<file path="src/rtl/uart_rx_pkg.sv">
// Shared constants for the UART receive path: bus width defaults, line idle level,
// the legal oversampling ratios and the three-input majority vote used by the sampler.
package uart_rx_pkg;

   localparam int PWIDTH_DEF  = 6;
   localparam int BCWIDTH_DEF = 4;

   localparam logic IDLE_LEVEL = 1'b1;

   typedef enum int {
      PRESCALE_X8  = 8,
      PRESCALE_X16 = 16,
      PRESCALE_X32 = 32
   } prescale_e;

   function automatic logic majority3(input logic a, input logic b, input logic c);
      return (a & b) | (a & c) | (b & c);
   endfunction

endpackage

</file>
<file path="src/rtl/sync_2ff.sv">
// Two-flop synchroniser for a single asynchronous input; both flops reset to RESET_VAL
// so the output reads the line's idle level straight out of reset.
module sync_2ff #(
   parameter logic RESET_VAL = 1'b1
) (
   input  logic clk,
   input  logic rst,
   input  logic data_i,
   output logic data_o
);

   logic meta_q;
   logic sync_q;

   always_ff @(posedge clk or posedge rst) begin
      if (rst) begin
         meta_q <= RESET_VAL;
         sync_q <= RESET_VAL;
      end else begin
         meta_q <= data_i;
         sync_q <= meta_q;
      end
   end

   assign data_o = sync_q;

endmodule

</file>
<file path="src/rtl/rx_data_sampler.sv">
// UART receive oversampler: tracks position within a bit, counts bit periods and
// decides each bit around mid-bit. Define RX_MAJORITY_VOTE_EN for a 3-sample majority vote.
module rx_data_sampler
   import uart_rx_pkg::*;
#(
   parameter int PWIDTH  = PWIDTH_DEF,
   parameter int BCWIDTH = BCWIDTH_DEF
) (
   input  logic               clk,
   input  logic               rst,
   input  logic               enable,
   input  logic               rx_in,
   input  logic [PWIDTH-1:0]  prescale,
   output logic               rx_sync,
   output logic [PWIDTH-1:0]  edge_counter,
   output logic [BCWIDTH-1:0] bit_counter,
   output logic               sampled_bit,
   output logic               bit_done
);

   logic               rxSync;
   logic [PWIDTH-1:0]  edgeLast;
   logic [PWIDTH-1:0]  half;
   logic [PWIDTH-1:0]  sampleLast;
   logic               voteBit;

   logic [PWIDTH-1:0]  edgeCnt_q;
   logic [PWIDTH-1:0]  edgeCnt_d;
   logic [BCWIDTH-1:0] bitCnt_q;
   logic [BCWIDTH-1:0] bitCnt_d;
   logic               sampled_q;
   logic               sampled_d;

   sync_2ff #(
      .RESET_VAL (IDLE_LEVEL)
   ) uSync (
      .clk    (clk),
      .rst    (rst),
      .data_i (rx_in),
      .data_o (rxSync)
   );

   assign edgeLast   = prescale - PWIDTH'(1);
   assign half       = prescale >> 1;
   assign sampleLast = half + PWIDTH'(1);

`ifdef RX_MAJORITY_VOTE_EN
   logic [PWIDTH-1:0] sampleFirst;
   logic              earlyBit_q;
   logic              earlyBit_d;
   logic              midBit_q;
   logic              midBit_d;

   assign sampleFirst = half - PWIDTH'(1);

   // Early samples are dropped whenever the frame is abandoned so a stale bit never votes.
   always_comb begin
      earlyBit_d = earlyBit_q;
      midBit_d   = midBit_q;
      if (!enable) begin
         earlyBit_d = 1'b0;
         midBit_d   = 1'b0;
      end else begin
         if (edgeCnt_q == sampleFirst) begin
            earlyBit_d = rxSync;
         end
         if (edgeCnt_q == half) begin
            midBit_d = rxSync;
         end
      end
   end

   always_ff @(posedge clk or posedge rst) begin
      if (rst) begin
         earlyBit_q <= 1'b0;
         midBit_q   <= 1'b0;
      end else begin
         earlyBit_q <= earlyBit_d;
         midBit_q   <= midBit_d;
      end
   end

   assign voteBit = majority3(earlyBit_q, midBit_q, rxSync);
`else
   assign voteBit = rxSync;
`endif

   // The wrap test uses >= so an out-of-range count still returns to zero in one step.
   always_comb begin
      edgeCnt_d = edgeCnt_q;
      bitCnt_d  = bitCnt_q;
      sampled_d = sampled_q;
      if (!enable) begin
         edgeCnt_d = '0;
         bitCnt_d  = '0;
      end else begin
         if (edgeCnt_q >= edgeLast) begin
            edgeCnt_d = '0;
            bitCnt_d  = bitCnt_q + BCWIDTH'(1);
         end else begin
            edgeCnt_d = edgeCnt_q + PWIDTH'(1);
         end
         if (edgeCnt_q == sampleLast) begin
            sampled_d = voteBit;
         end
      end
   end

   always_ff @(posedge clk or posedge rst) begin
      if (rst) begin
         edgeCnt_q <= '0;
         bitCnt_q  <= '0;
         sampled_q <= IDLE_LEVEL;
      end else begin
         edgeCnt_q <= edgeCnt_d;
         bitCnt_q  <= bitCnt_d;
         sampled_q <= sampled_d;
      end
   end

   assign rx_sync      = rxSync;
   assign edge_counter = edgeCnt_q;
   assign bit_counter  = bitCnt_q;
   assign sampled_bit  = sampled_q;
   assign bit_done     = enable && (edgeCnt_q == edgeLast);

endmodule

</file>
<file path="config.mk">
export PLATFORM = asap7
export DESIGN_NAME = rx_data_sampler
export DESIGN_NICKNAME = d
export VERILOG_FILES = /design/src/rtl/uart_rx_pkg.sv /design/src/rtl/sync_2ff.sv /design/src/rtl/rx_data_sampler.sv
export SDC_FILE = /design/constraint.sdc
export NUM_CORES = 1
export LEC_CHECK = 0
export ABC_AREA = 0
export BUFFER_PORTS_ARGS = -buffer_cell BUFx4_ASAP7_75t_R
export CAP_MARGIN = 20
export CELL_PAD_IN_SITES_DETAIL_PLACEMENT = 2
export CELL_PAD_IN_SITES_GLOBAL_PLACEMENT = 2
export CORE_MARGIN = 0.5
export CORE_UTILIZATION = 38
export CORNER = TC
export CTS_BUF_LIST = BUFx16f_ASAP7_75t_R
export CTS_CLUSTER_SIZE = 30
export DETAILED_ROUTE_END_ITERATION = 7
export GPL_ROUTABILITY_DRIVEN = 0
export PLACE_DENSITY_LB_ADDON = 0.1
export SYNTH_ARGS = -nofsm -noshare
export SYNTH_HDL_FRONTEND = slang
export SYNTH_SLANG_ARGS = --single-unit
</file>
<file path="constraint.sdc">
# times in ps, capacitances in fF
create_clock -name clk -period 610 [get_ports clk]
set_clock_uncertainty 15 [all_clocks]
set_input_delay 61 -clock clk [delete_from_list [all_inputs] [get_ports clk]]
set_output_delay 61 -clock clk [all_outputs]
set_load 1 [all_outputs]
</file>
==> metrics.cfg, run 1 <==
[min_path]
hp-class = input port to flop
hold_start = rx_in
whs_endpoint = uSync.meta_q$_DFF_PP1_
hold_depth = 1

[layout]
insertedDiodeCount = 0
layout-drive-gt1-share_pct = 32.3
area_delta_synth_final_pct = 25.1
post-route-util_pct = 50.1
num-nets-final = 166

[floorplanning]
io-pin-count = 23
core_area_um2 = 39.9
placementRows = 23
die_h_um = 7.48
die_width_um = 7.48
start_util_pct = 40.0
die-area_um2 = 56.0

[placed_design]
io_buffers = 22
hpwlAfterDp_um = 272

[setup_path]
crit_chain = XOR2x2 -> XNOR2x1 -> OA211x2 -> AND4x1 -> AND3x1 -> BUFx4
r2r-start = edge_counter[4]$_DFF_PP0_
r2r_end = bit_counter[3]$_DFFE_PP0P_
arrival_ps = 321
critPathTopFamily = flip-flops
path_max_fanout = 9
path_class = flop to output port
cp-start-kind = flop
max_stage_delay_ps = 91
critPathSlowestCell = DFFASRHQNx1
required_ps = 534
reg2regPathDepth = 7
crit_path_end_kind = output port
r2r_slack_ps = 246
worst-path-buf-inv = 1

[detailed_routing]
first_pass_iters = 3
vias = 1197
routedWlPerCell_um = 1.74
drt_iter0_drc = 16
post-route-drc-count = 0
routed_wl_um = 349
antenna_left = 0
avgViaCountPerCell = 5.96

[yosys]
synthCells = 129
synthTopCellsByArea = DFFASRHQNx1 (31%), AO21x1 (7.7%), INVx1 (5.2%), XOR2x2 (5.0%), OR3x1 (4.9%)
yosysWarnings = 1
syn_area_per_cell_um2 = 0.124
ys_types = 30
yosys.area.top_type_share_pct = 30.8
syn_area_um2 = 16.0
synth_seq_cells = 13
seq_area_frac_synth_pct = 30.8
yosysTopAreaCell = DFFASRHQNx1

[power]
internal_power_uw = 69.3
pwr-share-clk_pct = 47.6
swShare_pct = 26.7
combPwrFrac_pct = 26.6
netSwitchingPower_uw = 25.3
ir_worst_vdd_mv = 2.17
p_leak_uw = 0.0159
powerDensity_nw_per_um2 = 4730
pwr-share-seq_pct = 25.7

[clocking]
cts_inserted_buffers = 3
cts_max_level = 1
cts_resized = 0
hold_buffers = 0
root_buffer = BUFx16f
cts_setup_buffers = 0
cts_max_path_buffers = 2
clk_latency_ps = 35
clk_pin_slew_worst_paths_ps = 8
cts_sinks = 13
cts_tree = done

[outcome]
status = finished clean

[sta]
setup_viol = 0
rsz0062_at_grt = false
period_needed_ps = 397
period_share_pct = 65.1
finalHoldViolCount = 0
max_slew_margin_pct = 63.1
finalMaxSlewViolations = 0
finalSetupTns_ps = 0
max_freq_mhz = 2520
worst_slew_pin_slew_ps = 118

[global_routing]
grt_start_max_net_pins = 16
grt_usage_pct = 8.24
grt_pass1_wl_um = 591
grt_overflow = 0
grt_pass1_vias = 1264

[job]
maxCapViolCount = 0

[stage by stage]
stage | hold WS [ps] | instances | setup slack [ps] | power, µW | area [µm²]
CTS | 20.9 | 201 | 210 | 94.9 | 20.0
finish | 21.2 | 201 | 213 | 94.5 | 20.0
global placement | 32.3 | 197 | 236 | 49.0 | 19.0
detailed placement | 32.5 | 197 | 228 | 49.7 | 19.0
global route | 20.5 | 201 | 200 | 97.4 | 20.0
floorplan | 31.6 | 141 | 260 | 42.7 | 16.5
[cell families (layout without fill, tap and decap cells)]
logic type / after synthesis / in the layout / synth area share [%]
AOI/OAI and AO/OA: 35 / 35 / 23.7
DFF: 13 / 13 / 30.8
and+or+nand+nor: 38 / 38 / 21.8
buffers and inverters: 31 / 45 / 12.1
xor gates and xnor gates: 11 / 11 / 11.2
other: 1 / 13 / 0.274
[worst register-to-register path: stages (launching register included)]
cell	delay, ps
DFFASRHQNx1	91
XOR2x2	52
XNOR2x1	22
OA211x2	31
AND4x1	39
AOI21x1	35
OR4x1	50
OAI21x1	10
[metal layers]
metal,wire length [µm],up-vias,global-route usage (%)
M3,189,36,17.9
M1,-,473,-
M4,15,12,2.51
M5,7,0,1.48
M6,0,0,0
M7,0,-,0
M2,137,676,17.8
[cell type report]
type / instances / area (µm²)
fillers: 283 / 19.9
multi-input cells: 84 / 9.07
flip-flops and latches: 13 / 4.93
repair buffers: 22 / 2.25
well taps: 46 / 1.34
clock buffers: 3 / 0.962
inverters: 19 / 0.831
tie cells: 13 / 0.569
clock inverters: 1 / 0.0437
[power groups by stage]
stage / Clock (µW) / Combinational [µW] / Sequential [µW]
floorplan: 0 / 19.2 / 23.4
global placement: 0 / 24.5 / 24.5
finish: 45.0 / 25.2 / 24.3
CTS: 45.2 / 25.3 / 24.4
global route: 46.4 / 26.4 / 24.6
detailed placement: 0 / 25.1 / 24.7
[registers in the layout (all words and copies together) (netlist names)]
| register | count |
|---|---|
| edge_counter | 6 |
| bit_counter | 4 |
| sampled_bit | 1 |
| uSync.data_o | 1 |
| uSync.meta_q | 1 |
[cell usage in the layout, fill, tap and decap left out]
cell	Yosys	final
OA22x2	1	1
OR5x1	1	1
AND4x1	4	4
OA211x2	3	3
XNOR2x1	2	2
OR3x1	9	9
NAND2x1	5	5
INVx1	19	20
NOR2x1	1	1
DFFASRHQNx1	13	13
OR2x2	2	2
BUFx16f	0	3
OR4x1	3	3
OA33x2	1	1
AO32x1	1	1
OAI21x1	5	5
BUFx4	0	22
AND3x1	7	7
TIEHIx1	1	13
XNOR2x2	4	4
AO221x1	1	1
AND5x1	1	1
AOI21x1	3	3
AO21x1	14	14
OA21x2	4	4
AND2x2	5	5
AOI211x1	1	1
AOI22x1	1	1
XOR2x2	5	5
[cell usage after synthesis]
| master | instances |
|---|---|
| AND2x2 | 5 |
| AND3x1 | 7 |
| AND4x1 | 4 |
| AND5x1 | 1 |
| AO21x1 | 14 |
| AO221x1 | 1 |
| AO32x1 | 1 |
| AOI211x1 | 1 |
| AOI21x1 | 3 |
| AOI22x1 | 1 |
| BUFx2 | 8 |
| BUFx3 | 1 |
| BUFx6f | 3 |
| DFFASRHQNx1 | 13 |
| INVx1 | 19 |
| NAND2x1 | 5 |
| NOR2x1 | 1 |
| OA211x2 | 3 |
| OA21x2 | 4 |
| OA22x2 | 1 |
| OA33x2 | 1 |
| OAI21x1 | 5 |
| OR2x2 | 2 |
| OR3x1 | 9 |
| OR4x1 | 3 |
| OR5x1 | 1 |
| TIEHIx1 | 1 |
| XNOR2x1 | 2 |
| XNOR2x2 | 4 |
| XOR2x2 | 5 |
[worst max path at each step]
stage / start / to / cells after the start
2_1_floorplan: prescale[2] / bit_counter[3]$_DFFE_PP0P_ / 9
5_1_grt: edge_counter[4]$_DFF_PP0_ / bit_done / 6
6_report: edge_counter[4]$_DFF_PP0_ / bit_done / 6
4_1_cts: edge_counter[4]$_DFF_PP0_ / bit_done / 6
3_5_place_dp: prescale[3] / bit_counter[2]$_DFFE_PP0P_ / 8
3_3_place_gp: prescale[3] / bit_counter[2]$_DFFE_PP0P_ / 8
(Power assumes the default switching activity.)
==> run 2, diff against run 1 <==
--- a/config.mk
+++ b/config.mk
@@ -5,13 +5,13 @@
 export SDC_FILE = /design/constraint.sdc
 export NUM_CORES = 1
 export LEC_CHECK = 0
-export ABC_AREA = 0
+export ABC_AREA = 1
 export BUFFER_PORTS_ARGS = -buffer_cell BUFx4_ASAP7_75t_R
 export CAP_MARGIN = 20
 export CELL_PAD_IN_SITES_DETAIL_PLACEMENT = 2
 export CELL_PAD_IN_SITES_GLOBAL_PLACEMENT = 2
 export CORE_MARGIN = 0.5
-export CORE_UTILIZATION = 38
+export CORE_UTILIZATION = 33
 export CORNER = TC
 export CTS_BUF_LIST = BUFx16f_ASAP7_75t_R
 export CTS_CLUSTER_SIZE = 30
==> constraint.sdc (replaced) <==
# times in ps, capacitances in fF
create_clock -name clk -period 363 [get_ports clk]
set_clock_uncertainty 15 [all_clocks]
set_input_delay 36.3 -clock clk [delete_from_list [all_inputs] [get_ports clk]]
set_output_delay 36.3 -clock clk [all_outputs]
set_load 1 [all_outputs]
==> metrics.cfg, run 2 <==
[sta]
max_slew_margin_pct = 61.5  ; was 63.1%
period_share_pct = 91.3
finalSetupTns_ps = 0  ; unchanged
rsz0062_at_grt = false  ; unchanged
worst_slew_pin_slew_ps = 123  ; was 118 ps
finalMaxSlewViolations = 0  ; unchanged
max_freq_mhz = 3020
finalHoldViolCount = 0  ; unchanged
period_needed_ps = 332
setup_viol = 0  ; unchanged

[detailed_routing]
avgViaCountPerCell = 5.53  ; was 5.96
vias = 1437  ; was 1197
drt_iter0_drc = 6  ; was 16
first_pass_iters = 2  ; was 3
post-route-drc-count = 0  ; unchanged
routedWlPerCell_um = 1.62  ; was 1.74 µm
routed_wl_um = 420  ; was 349 µm
antenna_left = 0  ; unchanged

[yosys]
synth-main-ff-cell = DFFASRHQNx1  ; unchanged
ys_async_sr_fraction_pct = 100  ; unchanged
yosysTopAreaCell = DFFASRHQNx1  ; unchanged
ys_types = 26  ; was 30
synth_common_cells = INVx1 (26), NAND2x1 (24), NOR2x1 (20), AOI21x1 (14)  ; was INVx1 (19), AO21x1 (14), DFFASRHQNx1 (13), OR3x1 (9), BUFx2 (8)
syn_area_um2 = 20.3  ; was 16.0 µm²
seq_area_frac_synth_pct = 24.2  ; was 30.8%
synthTopCellsByArea = DFFASRHQNx1 (24%), NAND2x1 (10%), NOR2x1 (8.6%), AOI21x1 (8.0%), OAI21x1 (7.5%)  ; was DFFASRHQNx1 (31%), AO21x1 (7.7%), INVx1 (5.2%), XOR2x2 (5.0%), OR3x1 (4.9%)
synthCells = 169  ; was 129
yosysWarnings = 1  ; unchanged
yosys.area.top_type_share_pct = 24.2  ; was 30.8%
yosysMostFrequentCell = INVx1  ; unchanged
synth_seq_cells = 13  ; unchanged
syn_area_per_cell_um2 = 0.120  ; was 0.124 µm²

[setup_path]
path_class = input port to output port  ; was flop to output port
cp-start-kind = input port  ; was flop
arrival_ps = 280  ; was 321 ps
cpMostUsedCell = BUFx4
r2r-start = edge_counter[3]$_DFF_PP0_  ; was edge_counter[4]$_DFF_PP0_
r2r_slack_ps = 82  ; was 246 ps
crit_path_end_kind = output port  ; unchanged
required_ps = 312  ; was 534 ps
critPathSlowestCell = AND5x1  ; was DFFASRHQNx1
critPathTopFamily = simple AND/OR/NAND/NOR gates  ; was flip-flops
path_max_fanout = 6  ; was 9
r2r_end = edge_counter[3]$_DFF_PP0_  ; was bit_counter[3]$_DFFE_PP0P_
max_stage_delay_ps = 46  ; was 91 ps
worst-path-buf-inv = 3  ; was 1
crit_chain = BUFx4 -> INVx1 -> NAND3x2 -> NOR2x1 -> OAI21x1 -> AOI21x1 -> AND5x1 -> BUFx4  ; was XOR2x2 -> XNOR2x1 -> OA211x2 -> AND4x1 -> AND3x1 -> BUFx4
reg2regPathDepth = 7  ; unchanged

[clocking]
cts_max_level = 1  ; unchanged
cts_sinks = 13  ; unchanged
root_buffer = BUFx16f  ; unchanged
cts_inserted_buffers = 3  ; unchanged
cts_max_path_buffers = 2  ; unchanged
cts_tree = done  ; unchanged
clk_pin_slew_worst_paths_ps = 8  ; about the same
cts_setup_buffers = 0  ; unchanged
hold_buffers = 1  ; was 0
cts_resized = 0  ; unchanged
clk_latency_ps = 36  ; was 35 ps

[power]
pwr-share-clk_pct = 44.2  ; was 47.6%
combPwrFrac_pct = 32.7  ; was 26.6%
swShare_pct = 31.4  ; was 26.7%
pwr-share-seq_pct = 23.0  ; was 25.7%
powerDensity_nw_per_um2 = 6800  ; was 4730 nW/µm²
ir_worst_vdd_mv = 1.95  ; was 2.17 mV
netSwitchingPower_uw = 54.2  ; was 25.3 µW
internal_power_uw = 118  ; was 69.3 µW
p_leak_uw = 0.0189  ; was 0.0159 µW

[min_path]
hold_depth = 2  ; was 1
whs_endpoint = uSync.meta_q$_DFF_PP1_  ; unchanged
hp-class = input port to flop  ; unchanged
hold_start = rx_in  ; unchanged

[floorplanning]
die-area_um2 = 78.3  ; was 56.0 µm²
io-pin-count = 23  ; unchanged
placementRows = 28  ; was 23
start_util_pct = 34.6  ; was 40.0%
core_area_um2 = 58.8  ; was 39.9 µm²
die_width_um = 8.85  ; was 7.48 µm
die_h_um = 8.85  ; was 7.48 µm

[outcome]
status = finished clean  ; unchanged

[global_routing]
grt_usage_pct = 7.22  ; was 8.24%
top_usage_layer = M3  ; unchanged
grt_use_m3_pct = 15.6  ; was 17.9%
grt_overflow = 0  ; unchanged
grt_pass1_vias = 1553  ; was 1264
grt_use_m4_pct = 1.98  ; was 2.51%
grt_start_max_net_pins = 14  ; was 16
grt_pass1_wl_um = 701  ; was 591 µm
use_m2_pct = 15.2  ; was 17.8%

[layout]
layout-drive-gt1-share_pct = 27.5  ; was 32.3%
fill_cells = 395  ; was 283
num-nets-final = 215  ; was 166
largest_reg_flops = 6  ; unchanged
final_area_um2 = 25.4  ; was 20.0 µm²
layout_common_cells = INVx1 (27), NAND2x1 (24), BUFx4 (22)  ; was BUFx4 (22), INVx1 (20), AO21x1 (14)
insertedDiodeCount = 0  ; unchanged
multi_input_area_um2 = 13.6  ; was 9.07 µm²
regArea_um2 = 4.93  ; unchanged
area_delta_synth_final_pct = 24.9  ; was 25.1%
final_common_cell = INVx1  ; was BUFx4

[job]
maxCapViolCount = 0  ; unchanged

[placed_design]
hpwlAfterDp_um = 360  ; was 272 µm
io_buffers = 22  ; unchanged
place_area_um2 = 24.3  ; was 19.0 µm²

## run 2: worst max path at each step
stage | start | endpoint | slack, ps | cells after the start
finish | prescale[4] | bit_done | 31 | 8
global route | prescale[4] | bit_done | 21 | 8
CTS | prescale[4] | bit_done | 30 | 8
detailed placement | prescale[4] | edge_counter[5]$_DFF_PP0_ | 24 | 9
global placement | prescale[4] | edge_counter[1]$_DFF_PP0_ | 33 | 9
floorplan | prescale[1] | edge_counter[0]$_DFF_PP0_ | 72 | 11
## run 2: layout make-up
class,instances,area share [%]
multi-input combinational,122,53.4
sequential,13,19.4
timing repair buffer,25,9.82
tap,56,6.43
inverter,27,4.71
clock buffer,3,3.79
tie,13,2.24
clock inverter,1,0.172
## run 2: layer usage
metal  wire (µm)  up-vias  share of wire, %
M7             0        -                 0
M3           223       40                53
M2           168      795                40
M6             0        0                 0
M4            15       18               3.6
M1             -      584                 -
M5            12        0               2.9
## run 2: stage by stage
step           util, %  setup slack, ps  cells  power, µW  hold slack (ps)
6_report          43.2             31.4    260        173             12.5
3_5_place_dp      41.3             24.1    255       97.0             33.8
4_1_cts           43.2             30.0    260        174             12.4
2_1_floorplan        -             72.0    181       82.5             10.9
5_1_grt           43.2             20.5    260        179             12.4
3_3_place_gp      41.3             32.8    255       96.0             32.5
## run 2: power by group through the flow
| stage | logic (µW) | registers, µW | clock network (µW) |
|---|---|---|---|
| after floorplan | 44.4 | 38.1 | 0 |
| after global placement | 55.9 | 40.1 | 0 |
| after detailed placement | 56.7 | 40.3 | 0 |
| after CTS | 57.2 | 39.9 | 77.0 |
| after global routing | 59.5 | 40.2 | 78.8 |
| final | 56.6 | 39.8 | 76.4 |
## run 2: cell families (layout without fill, tap and decap cells)
family                    Yosys count  count (layout)  synth area share (%)
and+or+nand+nor                    76              76                  38.8
xor gates and xnor gates           11              11                  8.68
buffers and inverters              33              56                  8.82
other                               1              13                 0.215
AOI/OAI and AO/OA                  35              35                  19.2
DFF                                13              13                  24.2
